[config.mk]
export PLATFORM = asap7
export DESIGN_NAME = trap_ctrl
export DESIGN_NICKNAME = d
export VERILOG_FILES = /design/src/rtl/harvos_pkg.sv /design/src/rtl/irq_prio_enc.sv /design/src/rtl/trap_ctrl.sv
export SDC_FILE = /design/constraint.sdc
export NUM_CORES = 1
export LEC_CHECK = 0
export BUFFER_PORTS_ARGS = -buffer_cell BUFx2_ASAP7_75t_R
export CORE_ASPECT_RATIO = 1.25
export CORE_UTILIZATION = 44
export CORNER = TC
export DETAILED_ROUTE_END_ITERATION = 16
export GPL_TIMING_DRIVEN = 0
export PLACE_DENSITY = 0.72
export SYNTH_ARGS = -nofsm -noshare
export SYNTH_HDL_FRONTEND = slang
export SYNTH_SLANG_ARGS = --single-unit
export TNS_END_PERCENT = 1
[constraint.sdc]
# times in ps, capacitances in fF
create_clock -name clk -period 960 [get_ports clk]
set_clock_uncertainty 15 [all_clocks]
set_input_delay 144 -clock clk [delete_from_list [all_inputs] [get_ports clk]]
set_output_delay 144 -clock clk [all_outputs]
set_load 0.5 [all_outputs]
[src/rtl/harvos_pkg.sv]
// Shared trap-sequencing types and constants.
package harvos_pkg;

    typedef enum logic [1:0] {
        IDLE   = 2'd0,
        DRAIN  = 2'd1,
        COMMIT = 2'd2
    } trap_state_e;

    localparam logic [1:0] STVEC_MODE_DIRECT   = 2'b00;
    localparam logic [1:0] STVEC_MODE_VECTORED = 2'b01;

    // scause interrupt flag sits in the MSB of the CSR.
    function automatic int unsigned scause_int_bit(input int unsigned xlen);
        return xlen - 1;
    endfunction

endpackage

[src/rtl/irq_prio_enc.sv]
// Fixed-priority encoder: reports whether any request is set and the lowest set index.
module irq_prio_enc #(
    parameter int unsigned NUM_IRQ = 4,
    parameter int unsigned IDX_W   = (NUM_IRQ > 1) ? $clog2(NUM_IRQ) : 1
) (
    input  logic [NUM_IRQ-1:0] req,
    output logic               valid,
    output logic [IDX_W-1:0]   idx
);

    // Scan high to low so the lowest set bit is the last one written.
    always_comb begin
        valid = 1'b0;
        idx   = '0;
        for (int i = NUM_IRQ - 1; i >= 0; i--) begin
            if (req[i]) begin
                valid = 1'b1;
                idx   = IDX_W'(i);
            end
        end
    end

endmodule

[src/rtl/trap_ctrl.sv]
// Precise trap sequencer: arbitrate, drain, commit CSRs, redirect fetch; also handles sret.
// Optional trap counter output enabled by defining HARVOS_TRAP_STATS_EN.
module trap_ctrl
    import harvos_pkg::*;
#(
    parameter int unsigned XLEN           = 32,
    parameter int unsigned NUM_IRQ        = 4,
    parameter int unsigned CAUSE_W        = 5,
    parameter int unsigned IRQ_CAUSE_BASE = 1
) (
    input  logic               clk,
    input  logic               rst,
    input  logic               exc_req,
    output logic               exc_ack,
    input  logic [CAUSE_W-1:0] exc_cause,
    input  logic [XLEN-1:0]    exc_tval,
    input  logic [XLEN-1:0]    exc_pc,
    input  logic [NUM_IRQ-1:0] irq_pending,
    input  logic [NUM_IRQ-1:0] irq_enable,
    input  logic               sret_req,
    input  logic [XLEN-1:0]    stvec_q,
    output logic               drain_req,
    input  logic               pipe_drained,
    output logic               redirect_valid,
    output logic [XLEN-1:0]    redirect_pc,
    output logic [XLEN-1:0]    sepc_q,
    output logic [XLEN-1:0]    scause_q,
    output logic [XLEN-1:0]    stval_q,
    output logic               sie_q,
    output logic               spie_q,
    output logic               busy
`ifdef HARVOS_TRAP_STATS_EN
    ,
    output logic [31:0]        trap_count
`endif
);

    localparam int unsigned IDX_W   = (NUM_IRQ > 1) ? $clog2(NUM_IRQ) : 1;
    localparam int unsigned INT_BIT = scause_int_bit(XLEN);

    trap_state_e state_q, state_d;

    logic [XLEN-1:0]    pc_q;
    logic [CAUSE_W-1:0] cause_q;
    logic [XLEN-1:0]    tval_q;
    logic               int_q;
    logic               sret_q;

    logic               irq_valid;
    logic [IDX_W-1:0]   irq_idx;
    logic [CAUSE_W-1:0] irq_cause;
    logic               irq_take;
    logic               take_exc;
    logic               take_irq;
    logic               take_sret;
    logic               commit_entry;
    logic [XLEN-1:0]    stvec_base;
    logic [XLEN-1:0]    sepc_base;
    logic [XLEN-1:0]    scause_d;

    irq_prio_enc #(
        .NUM_IRQ (NUM_IRQ),
        .IDX_W   (IDX_W)
    ) u_irq_prio_enc (
        .req   (irq_pending & irq_enable),
        .valid (irq_valid),
        .idx   (irq_idx)
    );

    assign irq_cause    = CAUSE_W'(IRQ_CAUSE_BASE) + CAUSE_W'(irq_idx);
    assign irq_take     = sie_q & irq_valid;
    assign take_exc     = (state_q == IDLE) & exc_req;
    assign take_irq     = (state_q == IDLE) & ~exc_req & irq_take;
    // An sret colliding with a trap is dropped; the trap wins.
    assign take_sret    = (state_q == IDLE) & sret_req & ~exc_req & ~irq_take;
    assign commit_entry = (state_q == DRAIN) & pipe_drained;
    assign stvec_base   = {stvec_q[XLEN-1:2], 2'b00};
    assign sepc_base    = {sepc_q[XLEN-1:2], 2'b00};
    assign busy         = (state_q != IDLE);

    always_comb begin
        scause_d                = XLEN'(cause_q);
        scause_d[INT_BIT]       = int_q;
    end

    always_comb begin
        state_d        = state_q;
        exc_ack        = 1'b0;
        drain_req      = 1'b0;
        redirect_valid = sret_q;
        redirect_pc    = sepc_base;
        unique case (state_q)
            IDLE: begin
                if (exc_req) begin
                    exc_ack = ~rst;
                    state_d = DRAIN;
                end else if (irq_take) begin
                    state_d = DRAIN;
                end
            end
            DRAIN: begin
                drain_req = 1'b1;
                if (pipe_drained) begin
                    state_d = COMMIT;
                end
            end
            COMMIT: begin
                redirect_valid = 1'b1;
                // Only mode 01 vectors, and only for interrupts; 1x behaves as direct.
                if ((stvec_q[1:0] == STVEC_MODE_VECTORED) && int_q) begin
                    redirect_pc = stvec_base + (XLEN'(cause_q) << 2);
                end else begin
                    redirect_pc = stvec_base;
                end
                state_d = IDLE;
            end
            default: state_d = IDLE;
        endcase
    end

    always_ff @(posedge clk) begin
        if (rst) begin
            state_q  <= IDLE;
            pc_q     <= '0;
            cause_q  <= '0;
            tval_q   <= '0;
            int_q    <= 1'b0;
            sret_q   <= 1'b0;
            sepc_q   <= '0;
            scause_q <= '0;
            stval_q  <= '0;
            sie_q    <= 1'b0;
            spie_q   <= 1'b0;
        end else begin
            state_q <= state_d;
            sret_q  <= take_sret;
            if (take_exc) begin
                pc_q    <= exc_pc;
                cause_q <= exc_cause;
                tval_q  <= exc_tval;
                int_q   <= 1'b0;
            end else if (take_irq) begin
                pc_q    <= exc_pc;
                cause_q <= irq_cause;
                tval_q  <= '0;
                int_q   <= 1'b1;
            end
            if (commit_entry) begin
                sepc_q   <= {pc_q[XLEN-1:2], 2'b00};
                scause_q <= scause_d;
                stval_q  <= tval_q;
                spie_q   <= sie_q;
                sie_q    <= 1'b0;
            end else if (take_sret) begin
                sie_q  <= spie_q;
                spie_q <= 1'b1;
            end
        end
    end

`ifdef HARVOS_TRAP_STATS_EN
    always_ff @(posedge clk) begin
        if (rst) begin
            trap_count <= '0;
        end else if (commit_entry && (trap_count != 32'hFFFF_FFFF)) begin
            trap_count <= trap_count + 32'd1;
        end
    end
`endif

endmodule

==> out/results.tsv, run 1 <==
metric	value	unit
status	finished clean	
yosys_most_used_dff	DFFHQNx1	
gr-max-usage-layer	M3	
syn_inst	796	
overflow	0	
cts_setup_buffers	0	
powerDensity	3585	nW/um^2
synthXorXnorAreaFrac	1.250	%
clock_sinks	141	
die_x	15.66	um
finalSetupViolations	0	
core_region_area	227.8	sq um
yosys.area_share.simple	20.21	%
ys_types	44	
wl	2.574	mm
finalHoldWorstSlack	47.11	ps
rsz0062_at_grt	false	
holdCritPathClass	reg2reg	
numPlacedInstances	1163	
numPortBuffers	214	
vias	8150	
async_reset_ff_share	0	%
cts_tree	built	
finalCriticalPeriod	614.1	ps
end_kind	primary output	
avgSynthCellArea	0.1290	sq um
hold_viol_final	0	
netlist_area	102.7	sq um
nets	1173	
drt_pre_antenna_iters	4	
clk-insertion-delay-late	85	ps
cp.required	801	ps
cts_resized	0	
max-cap-violations	0	
place_ws	363.3	ps
ys_ff_latch	141	
drt-initial-drc-count	176	
setup_slack	345.9	ps
ioPinCount	248	
synthAdderAreaFrac	0.5823	%
gr-usage-m4	4.761	%
cp-start-kind	flip-flop	
rows	62	
antenna_cells	0	
synth_compound_area_share	25.98	%
grt_max_degree	17	
cts-root-buf	BUFx4	
place_area	123.1	sq um
cp.arrival	455	ps
grt_use_m2	19.95	%
grt_pass1_wl	3.899	mm
ir_worst_vdd	1478	uV
die_area	298.8	sq um
gp_congestion	0.5973	
ant_nets	0	
drive_gt1_share	45.56	%
fin_area	129.3	sq um
synth_comb_area_leader	compound AO/OA/AOI/OAI gates	
slew_headroom	71.40	%
max_freq	1.628	GHz
cts_max_path_buffers	2	
yosys_warnings	1	
critical_path_class	reg2out	
viasPerCell	6.820	
ctsHoldBuffers	0	
hpwl	2.112	mm
die_h	19.08	um
detail_route.wl_per_cell	2.154	um
ys_seq_area_share	40.05	%
multi_input_area	49.30	sq um
regArea	41.12	sq um
gr-usage-all-layers	10.34	%
grt_use_m3	20.06	%
worst_pin_slew	91.52	ps
drc	0	
path_max_fanout	10	
numCtsBuffers	17	
grt_pass1_vias	7837	
n_fill_cell	1279	
p_leak	0.1154	uW
slew_viol_final	0	
area_growth	25.98	%
htreeDepth	4	
tns	0	ps
fin_crit_sh	63.97	%
start_util	45.07	%
path_clk_slew	18	ps
final_cells	1195	
==> path summary, 6_finish.rpt <==
path	startpoint	to	slack, ps	cells after the start
setup / recovery	cause_q[0]	redirect_pc[22]	346	10
hold / removal	sie_q	spie_q	47	1
setup reg to reg	state_q[0]	sepc_q[24]	657	6
hold reg to reg	sie_q	spie_q	47	1
==> power by group <==
group	internal (uW)	total (uW)	switching, uW
registers	195	205	9.24
logic	45.5	88.7	43.2
clock network	84.5	170	85.8
==> synth_stat cells (2+ instances only) <==
| cell type | instances | area share, % |
|---|---|---|
| DFFHQNx1 | 141 | 40 |
| INVx1 | 122 | 5.2 |
| NAND2x1 | 111 | 9.5 |
| OA211x2 | 104 | 12 |
| BUFx2 | 78 | 5.5 |
| AO32x1 | 36 | 4.1 |
| AOI211x1 | 32 | 5.5 |
| AND4x1 | 30 | 3.0 |
| AND3x1 | 23 | 2.0 |
| AND2x2 | 14 | 1.2 |
| AO21x1 | 14 | 1.2 |
| NOR2x1 | 9 | 0.77 |
| OA21x2 | 8 | 0.80 |
| OR3x1 | 8 | 0.68 |
| BUFx3 | 7 | 0.60 |
| XNOR2x2 | 7 | 1.1 |
| AND4x2 | 6 | 0.68 |
| AOI221x1 | 5 | 0.99 |
| AND5x1 | 4 | 0.45 |
| NAND3x1 | 4 | 0.62 |
| AOI21x1 | 3 | 0.34 |
| MAJx2 | 3 | 0.38 |
| NOR3x1 | 3 | 0.47 |
| AO22x1 | 2 | 0.26 |
| BUFx6f | 2 | 0.28 |
| OAI21x1 | 2 | 0.23 |
==> metrics by stage <==
stage / total power (uW) / util (%)
detailed placement: 299.5 / 54.06
finish: 463.7 / 56.77
global placement: 298.9 / 54.06
floorplan: 268.0 / -
CTS: 465.2 / 56.77
global route: 475.2 / 56.77
==> area by class of cell <==
class                   count  share of cell area (%)
inverters                 123                   4.171
repair buffers            214                   12.06
tie cells                  30                   1.015
multi-input cells         442                   38.12
plain buffers              89                   5.265
clock inverters            15                   2.176
flip-flops and latches    141                   31.79
clock buffers              17                   2.604
well taps                 124                   2.796
==> sequential cells by signal (all words and copies together) (netlist names) <==
| name | flops |
|---|---|
| cause_q | 5 |
| pc_q | 30 |
| tval_q | 32 |
| stval_q | 32 |
| sepc_q | 30 |
| spie_q | 1 |
| state_q | 2 |
| scause_q | 6 |
| int_q | 1 |
| sret_q | 1 |
| sie_q | 1 |
==> critical path: stages, from the launching register on <==
cell and delay [ps]:
DFFHQNx1 74, INVx1 17, AND2x2 25, FAx1 31, MAJx2 35, AND3x1 45, NOR2x2 36, BUFx6f 33
NAND3x1 20, AOI221x1 23, BUFx2 26
==> metal layers <==
layer  wire length, um  vias to the layer above  part of all wire (%)
M1                   -                     3252                     -
M2                 862                     4200                    33
M3                1183                      528                    46
M4                 297                      170                    12
M5                 231                        0                   9.0
M6                   0                        0                     0
M7                   0                        -                     0
==> placed cells by master (no fill, tap or decap), drive strengths merged, types with 3 or more instances in the layout <==
cell type  count
OA21           8
AO32          36
AND2          14
NAND2        111
AND5           5
AO22           3
AOI21          3
CKINVDC        5
DFFHQN       141
NOR2          10
AO21          14
AOI221         5
INV          133
AND3          24
AOI211        32
NOR3           3
XNOR2          7
AND4          36
OR3            8
OA211        104
BUF          320
NAND3          4
MAJ            3
TIELO         30
==> kinds of logic (layout without fill, tap and decap cells) <==
logic type	Yosys count	after routing
and+or+nand+nor	219	219
buffers and inverters	212	458
AOI/OAI and AO/OA	211	211
DFF	141	141
xor gates and xnor gates	8	8
adders and majority gates	4	4
other	1	30
Power figures use the tool's default switching activity.
==> inputs of run 2 (changes only) <==
Clock period 960 ps to 570 ps, I/O delays scaled along.
==> run 2 against run 1 <==
  * First-iteration DRC count up 4.0%
  * Highest routed layer unchanged
  * Count of clock-buffer cells in the layout did not move
  * Sequential share of layout area decreased by 0.17 points
  * Die area stayed put
  * Via count grew 0.50%
==> out/results.tsv, run 2 (synthesis gave the netlist of run 1 again) <==
metric	value	unit
tns	0	ps
p_leak	0.1161	uW
cp.required	470	ps
vias	8191	
grt_max_degree	17	
grt_pass1_wl	3.899	mm
critPathSlowestCell	DFFHQNx2	
wl_m2	879	um
powerDensity	6015	nW/um^2
finalHoldWorstSlack	4.266	ps
ioPinCount	248	
slew_headroom	70.93	%
max_freq	1.814	GHz
wl	2.594	mm
die_x	15.66	um
worstPathCellList	INVx1 > AND2x2 > FAx1 > MAJx2 > AND3x1 > NOR2x2 > BUFx6f > NAND3x1 > AOI221x1 > BUFx2	
rsz0062_at_grt	false	
die_area	298.8	sq um
n_fill_cell	1263	
cts_max_path_buffers	2	
path_max_fanout	10	
cp-start-kind	flip-flop	
regArea	41.13	sq um
place_area	123.1	sq um
final_util	57.10	%
setup_slack	18.75	ps
drive_gt1_share	46.16	%
clock_sinks	141	
critical_path_class	reg2out	
cts_setup_buffers	0	
max-cap-violations	0	
fin_area	130.1	sq um
clk-insertion-delay-late	85	ps
finalCriticalPeriod	551.2	ps
hpwl	2.112	mm
detail_route.wl_per_cell	2.153	um
wl_m4	283	um
m3_length	1.199	mm
start_util	45.07	%
slew_viol_final	0	
nets	1183	
overflow	0	
cp.arrival	451	ps
antenna_cells	0	
drt_pre_antenna_iters	4	
drc	0	
multi_input_area	49.30	sq um
numCtsBuffers	17	
ir_worst_vdd	2493	uV
worst_pin_slew	93.01	ps
gr-usage-all-layers	10.34	%
fin_crit_sh	96.71	%
mostFrequentLayoutCells	BUFx2 (302), DFFHQNx1 (140), INVx1 (122), NAND2x1 (111), OA211x2 (104)	
htreeDepth	4	
ant_nets	0	
core_region_area	227.8	sq um
end_kind	primary output	
die_h	19.08	um
finalSetupViolations	0	
largestRegisters	stval_q: 32 flops, tval_q: 32 flops	
grt_pass1_vias	7837	
gp_congestion	0.5973	
numPortBuffers	214	
cts_tree	built	
final_common_cell	BUFx2	
place_ws	90.31	ps
path_clk_slew	18	ps
hold_viol_final	0	
viasPerCell	6.798	
rows	62	
status	finished clean	
holdCritPathClass	in2reg	
drt-initial-drc-count	183	
slowest_delay	71	ps
area_growth	26.70	%
cts-root-buf	BUFx4	
-- run 2: timing repair --
item | 4_1_cts | 5_1_grt
gates resized for setup | 0 | 1
hold endpoints to repair | 0 | 10
endpoints found under the setup margin | 0 | 2
hold buffers | 0 | 10
-- run 2: area by class of cell --
type	instances	share of cell area, %
Timing Repair Buffer	224	12.55
Inverter	123	4.148
Tie cell	30	1.009
Buffer	89	5.235
Multi-Input combinational cell	442	37.90
Clock buffer	17	2.589
Sequential cell	141	31.62
Tap cell	124	2.780
Clock inverter	15	2.163
-- run 2: path summary, 6_finish.rpt --
kind	start	endpoint	slack (ps)	cells after the start
worst max register to register	state_q[0]	sepc_q[24]	266	6
worst min register to register	sie_q	spie_q	47	1
worst min-delay path	exc_tval[9]	tval_q[9]	4	2
worst max-delay path	cause_q[0]	redirect_pc[22]	19	10
-- run 2: critical path, delay by kind of cell, from the launching register on --
family,cells,cell delay (ps)
adder cells (fa/ha/maj),2,67
AO/OA/AOI/OAI,1,24
buffers and inverters,3,74
AND/OR/NAND/NOR,4,125
flip-flops,1,71
-- run 2: metrics by stage --
step,cells,total power (uW)
global placement,1163,503.3
finish,1205,782.3
global route,1205,801.6
detailed placement,1163,504.3
floorplan,825,451.3
CTS,1195,783.4
-- run 2: per-layer routing --
metal  up-vias  part of all wire [%]  track usage, %
M4         176                    11           4.761
M1        3272                     -               -
M6           0                     0               0
M2        4237                    34           19.95
M5           0                   8.9           6.187
M3         506                    46           20.06
M7           -                     0               0
-- run 2: power by group --
group	leakage (uW)	switching, uW	internal [uW]	total (uW)
logic	0.0771	73.1	77.4	151
registers	0.0316	15.6	329	345
clock network	0.00739	145	142	287
==> inputs of run 3 (changes only) <==
Settings changed: RECOVER_POWER set to 50.
==> run 3 against run 2 <==
  * Clock power hardly changed
  * Via count hardly changed
  * Design area hardly changed
  * Sequential share of layout area hardly changed
  * Sequential power hardly changed
  * Total power hardly changed
  * Die area stayed put
  * Largest power group unchanged
  * Highest routed layer unchanged
==> out/results.tsv, run 3 (synthesis gave the netlist of run 1 again) <==
metric	value	unit
m3_length	1.199	mm
slew_headroom	70.93	%
reg2reg_from	sie_q	
finalCriticalPeriod	551.3	ps
holdCritPathClass	in2reg	
status	finished clean	
slew_viol_final	0	
rows	62	
wl_m4	285	um
antenna_cells	0	
grt_pass1_vias	7837	
vias	8190	
path_max_fanout	10	
rsz0062_at_grt	false	
regArea	41.13	sq um
p_leak	0.1160	uW
numCtsBuffers	17	
gp_congestion	0.5973	
wl_m2	877	um
start_util	45.07	%
cts_max_path_buffers	2	
gr-usage-all-layers	10.34	%
combPwrFrac	19.2	%
final_cells	1205	
mostFrequentLayoutCells	BUFx2 (304), DFFHQNx1 (140), INVx1 (122), NAND2x1 (111), OA211x2 (104)	
worst_pin_slew	93.01	ps
gr-max-usage-layer	M3	
fin_crit_sh	96.71	%
clk-insertion-delay-late	85	ps
largestRegisters	stval_q: 32 flops, tval_q: 32 flops	
min_from	exc_tval[9]	
die_x	15.66	um
max_freq	1.814	GHz
drt-initial-drc-count	183	
critical_path_class	reg2out	
finalSetupViolations	0	
cts-root-buf	BUFx4	
tns	0	ps
htreeDepth	4	
drt_pre_antenna_iters	4	
cts_tree	built	
ir_worst_vdd	2493	uV
hold_viol_final	0	
grt_use_m2	19.95	%
detail_route.wl_per_cell	2.153	um
viasPerCell	6.797	
grt_use_m3	20.06	%
ant_nets	0	
drc	0	
wl	2.594	mm
die_area	298.8	sq um
grt_max_degree	17	
die_h	19.08	um
grt_pass1_wl	3.899	mm
clock_sinks	141	
gr-usage-m4	4.761	%
powerDensity	6014	nW/um^2
overflow	0	
fin_area	130.0	sq um
path_clk_slew	18	ps
r2r_setup_slack	255	ps
cp-start-kind	flip-flop	
max-cap-violations	0	
numPlacedInstances	1163	
area_growth	26.64	%
multi_input_area	49.30	sq um
n_fill_cell	1265	
hpwl	2.112	mm
ioPinCount	248	
p_clk_share	36.7	%
place_area	123.1	sq um
cp.required	470	ps
power_switching_share	29.84	%
p_int	548.5	uW
drive_gt1_share	46.16	%
nets	1183	
cp.arrival	451	ps
switching_power	233.3	uW
startpoint	cause_q[0]	
end_kind	primary output	
finalHoldWorstSlack	4.263	ps
seq_power_share	44.1	%
power	781.9	uW
numPortBuffers	214	
core_region_area	227.8	sq um
final_common_cell	BUFx2	
run 3: cell types whose count changed in the layout (fill, tap and decap cells not counted):
cell	before	now
BUFx2	302	304
BUFx3	7	6
BUFx4f	1	0
run 3: critical path: stages, from the launching register on:
cell and delay (ps):
DFFHQNx2 71, INVx1 15, AND2x2 24, FAx1 32, MAJx2 35, AND3x1 44, NOR2x2 36, BUFx6f 33
NAND3x1 21, AOI221x1 24, BUFx2 26
run 3: what timing repair did:
item | in CTS | in global routing
resized for setup | 0 | 1
setup buffers | 0 | 0
hold endpoints to repair | 0 | 10
endpoints found under the setup margin | 0 | 2
hold buffers | 0 | 10
run 3: worst paths after layout:
| kind | end | cells after the start |
|---|---|---|
| setup / recovery | redirect_pc[22] | 10 |
| hold / removal | tval_q[9] | 2 |
| setup reg to reg | pc_q[31] | 8 |
| hold reg to reg | spie_q | 1 |
run 3: routing by layer:
metal  vias to the layer above  part of all wire, %
M7                           -                    0
M6                           0                    0
M5                           0                  8.9
M4                         176                   11
M3                         506                   46
M2                        4236                   34
M1                        3272                    -
run 3: layout make-up:
type                       instances  share of cell area (%)
multi-input combinational        442                   37.92
sequential                       141                   31.64
timing repair buffer             224                   12.56
buffer                            89                   5.192
inverter                         123                   4.149
tap                              124                   2.781
clock buffer                      17                   2.591
clock inverter                    15                   2.164
tie                               30                   1.009
run 3: power groups by stage:
| stage | clock network (uW) | logic, uW | registers, uW |
|---|---|---|---|
| after floorplan | 0 | 98.7 | 353 |
| after detailed placement | 0 | 150 | 355 |
| after CTS | 288 | 150 | 345 |
| after global routing | 297 | 159 | 346 |
| after global placement | 0 | 149 | 355 |
| final | 287 | 150 | 345 |
run 3: through the flow:
step	worst slack, ps	util, %
final	18.75	57.07
after floorplan	168.2	-
after global routing	4.411	57.07
after CTS	16.04	56.77
after global placement	90.15	54.06
after detailed placement	90.31	54.06
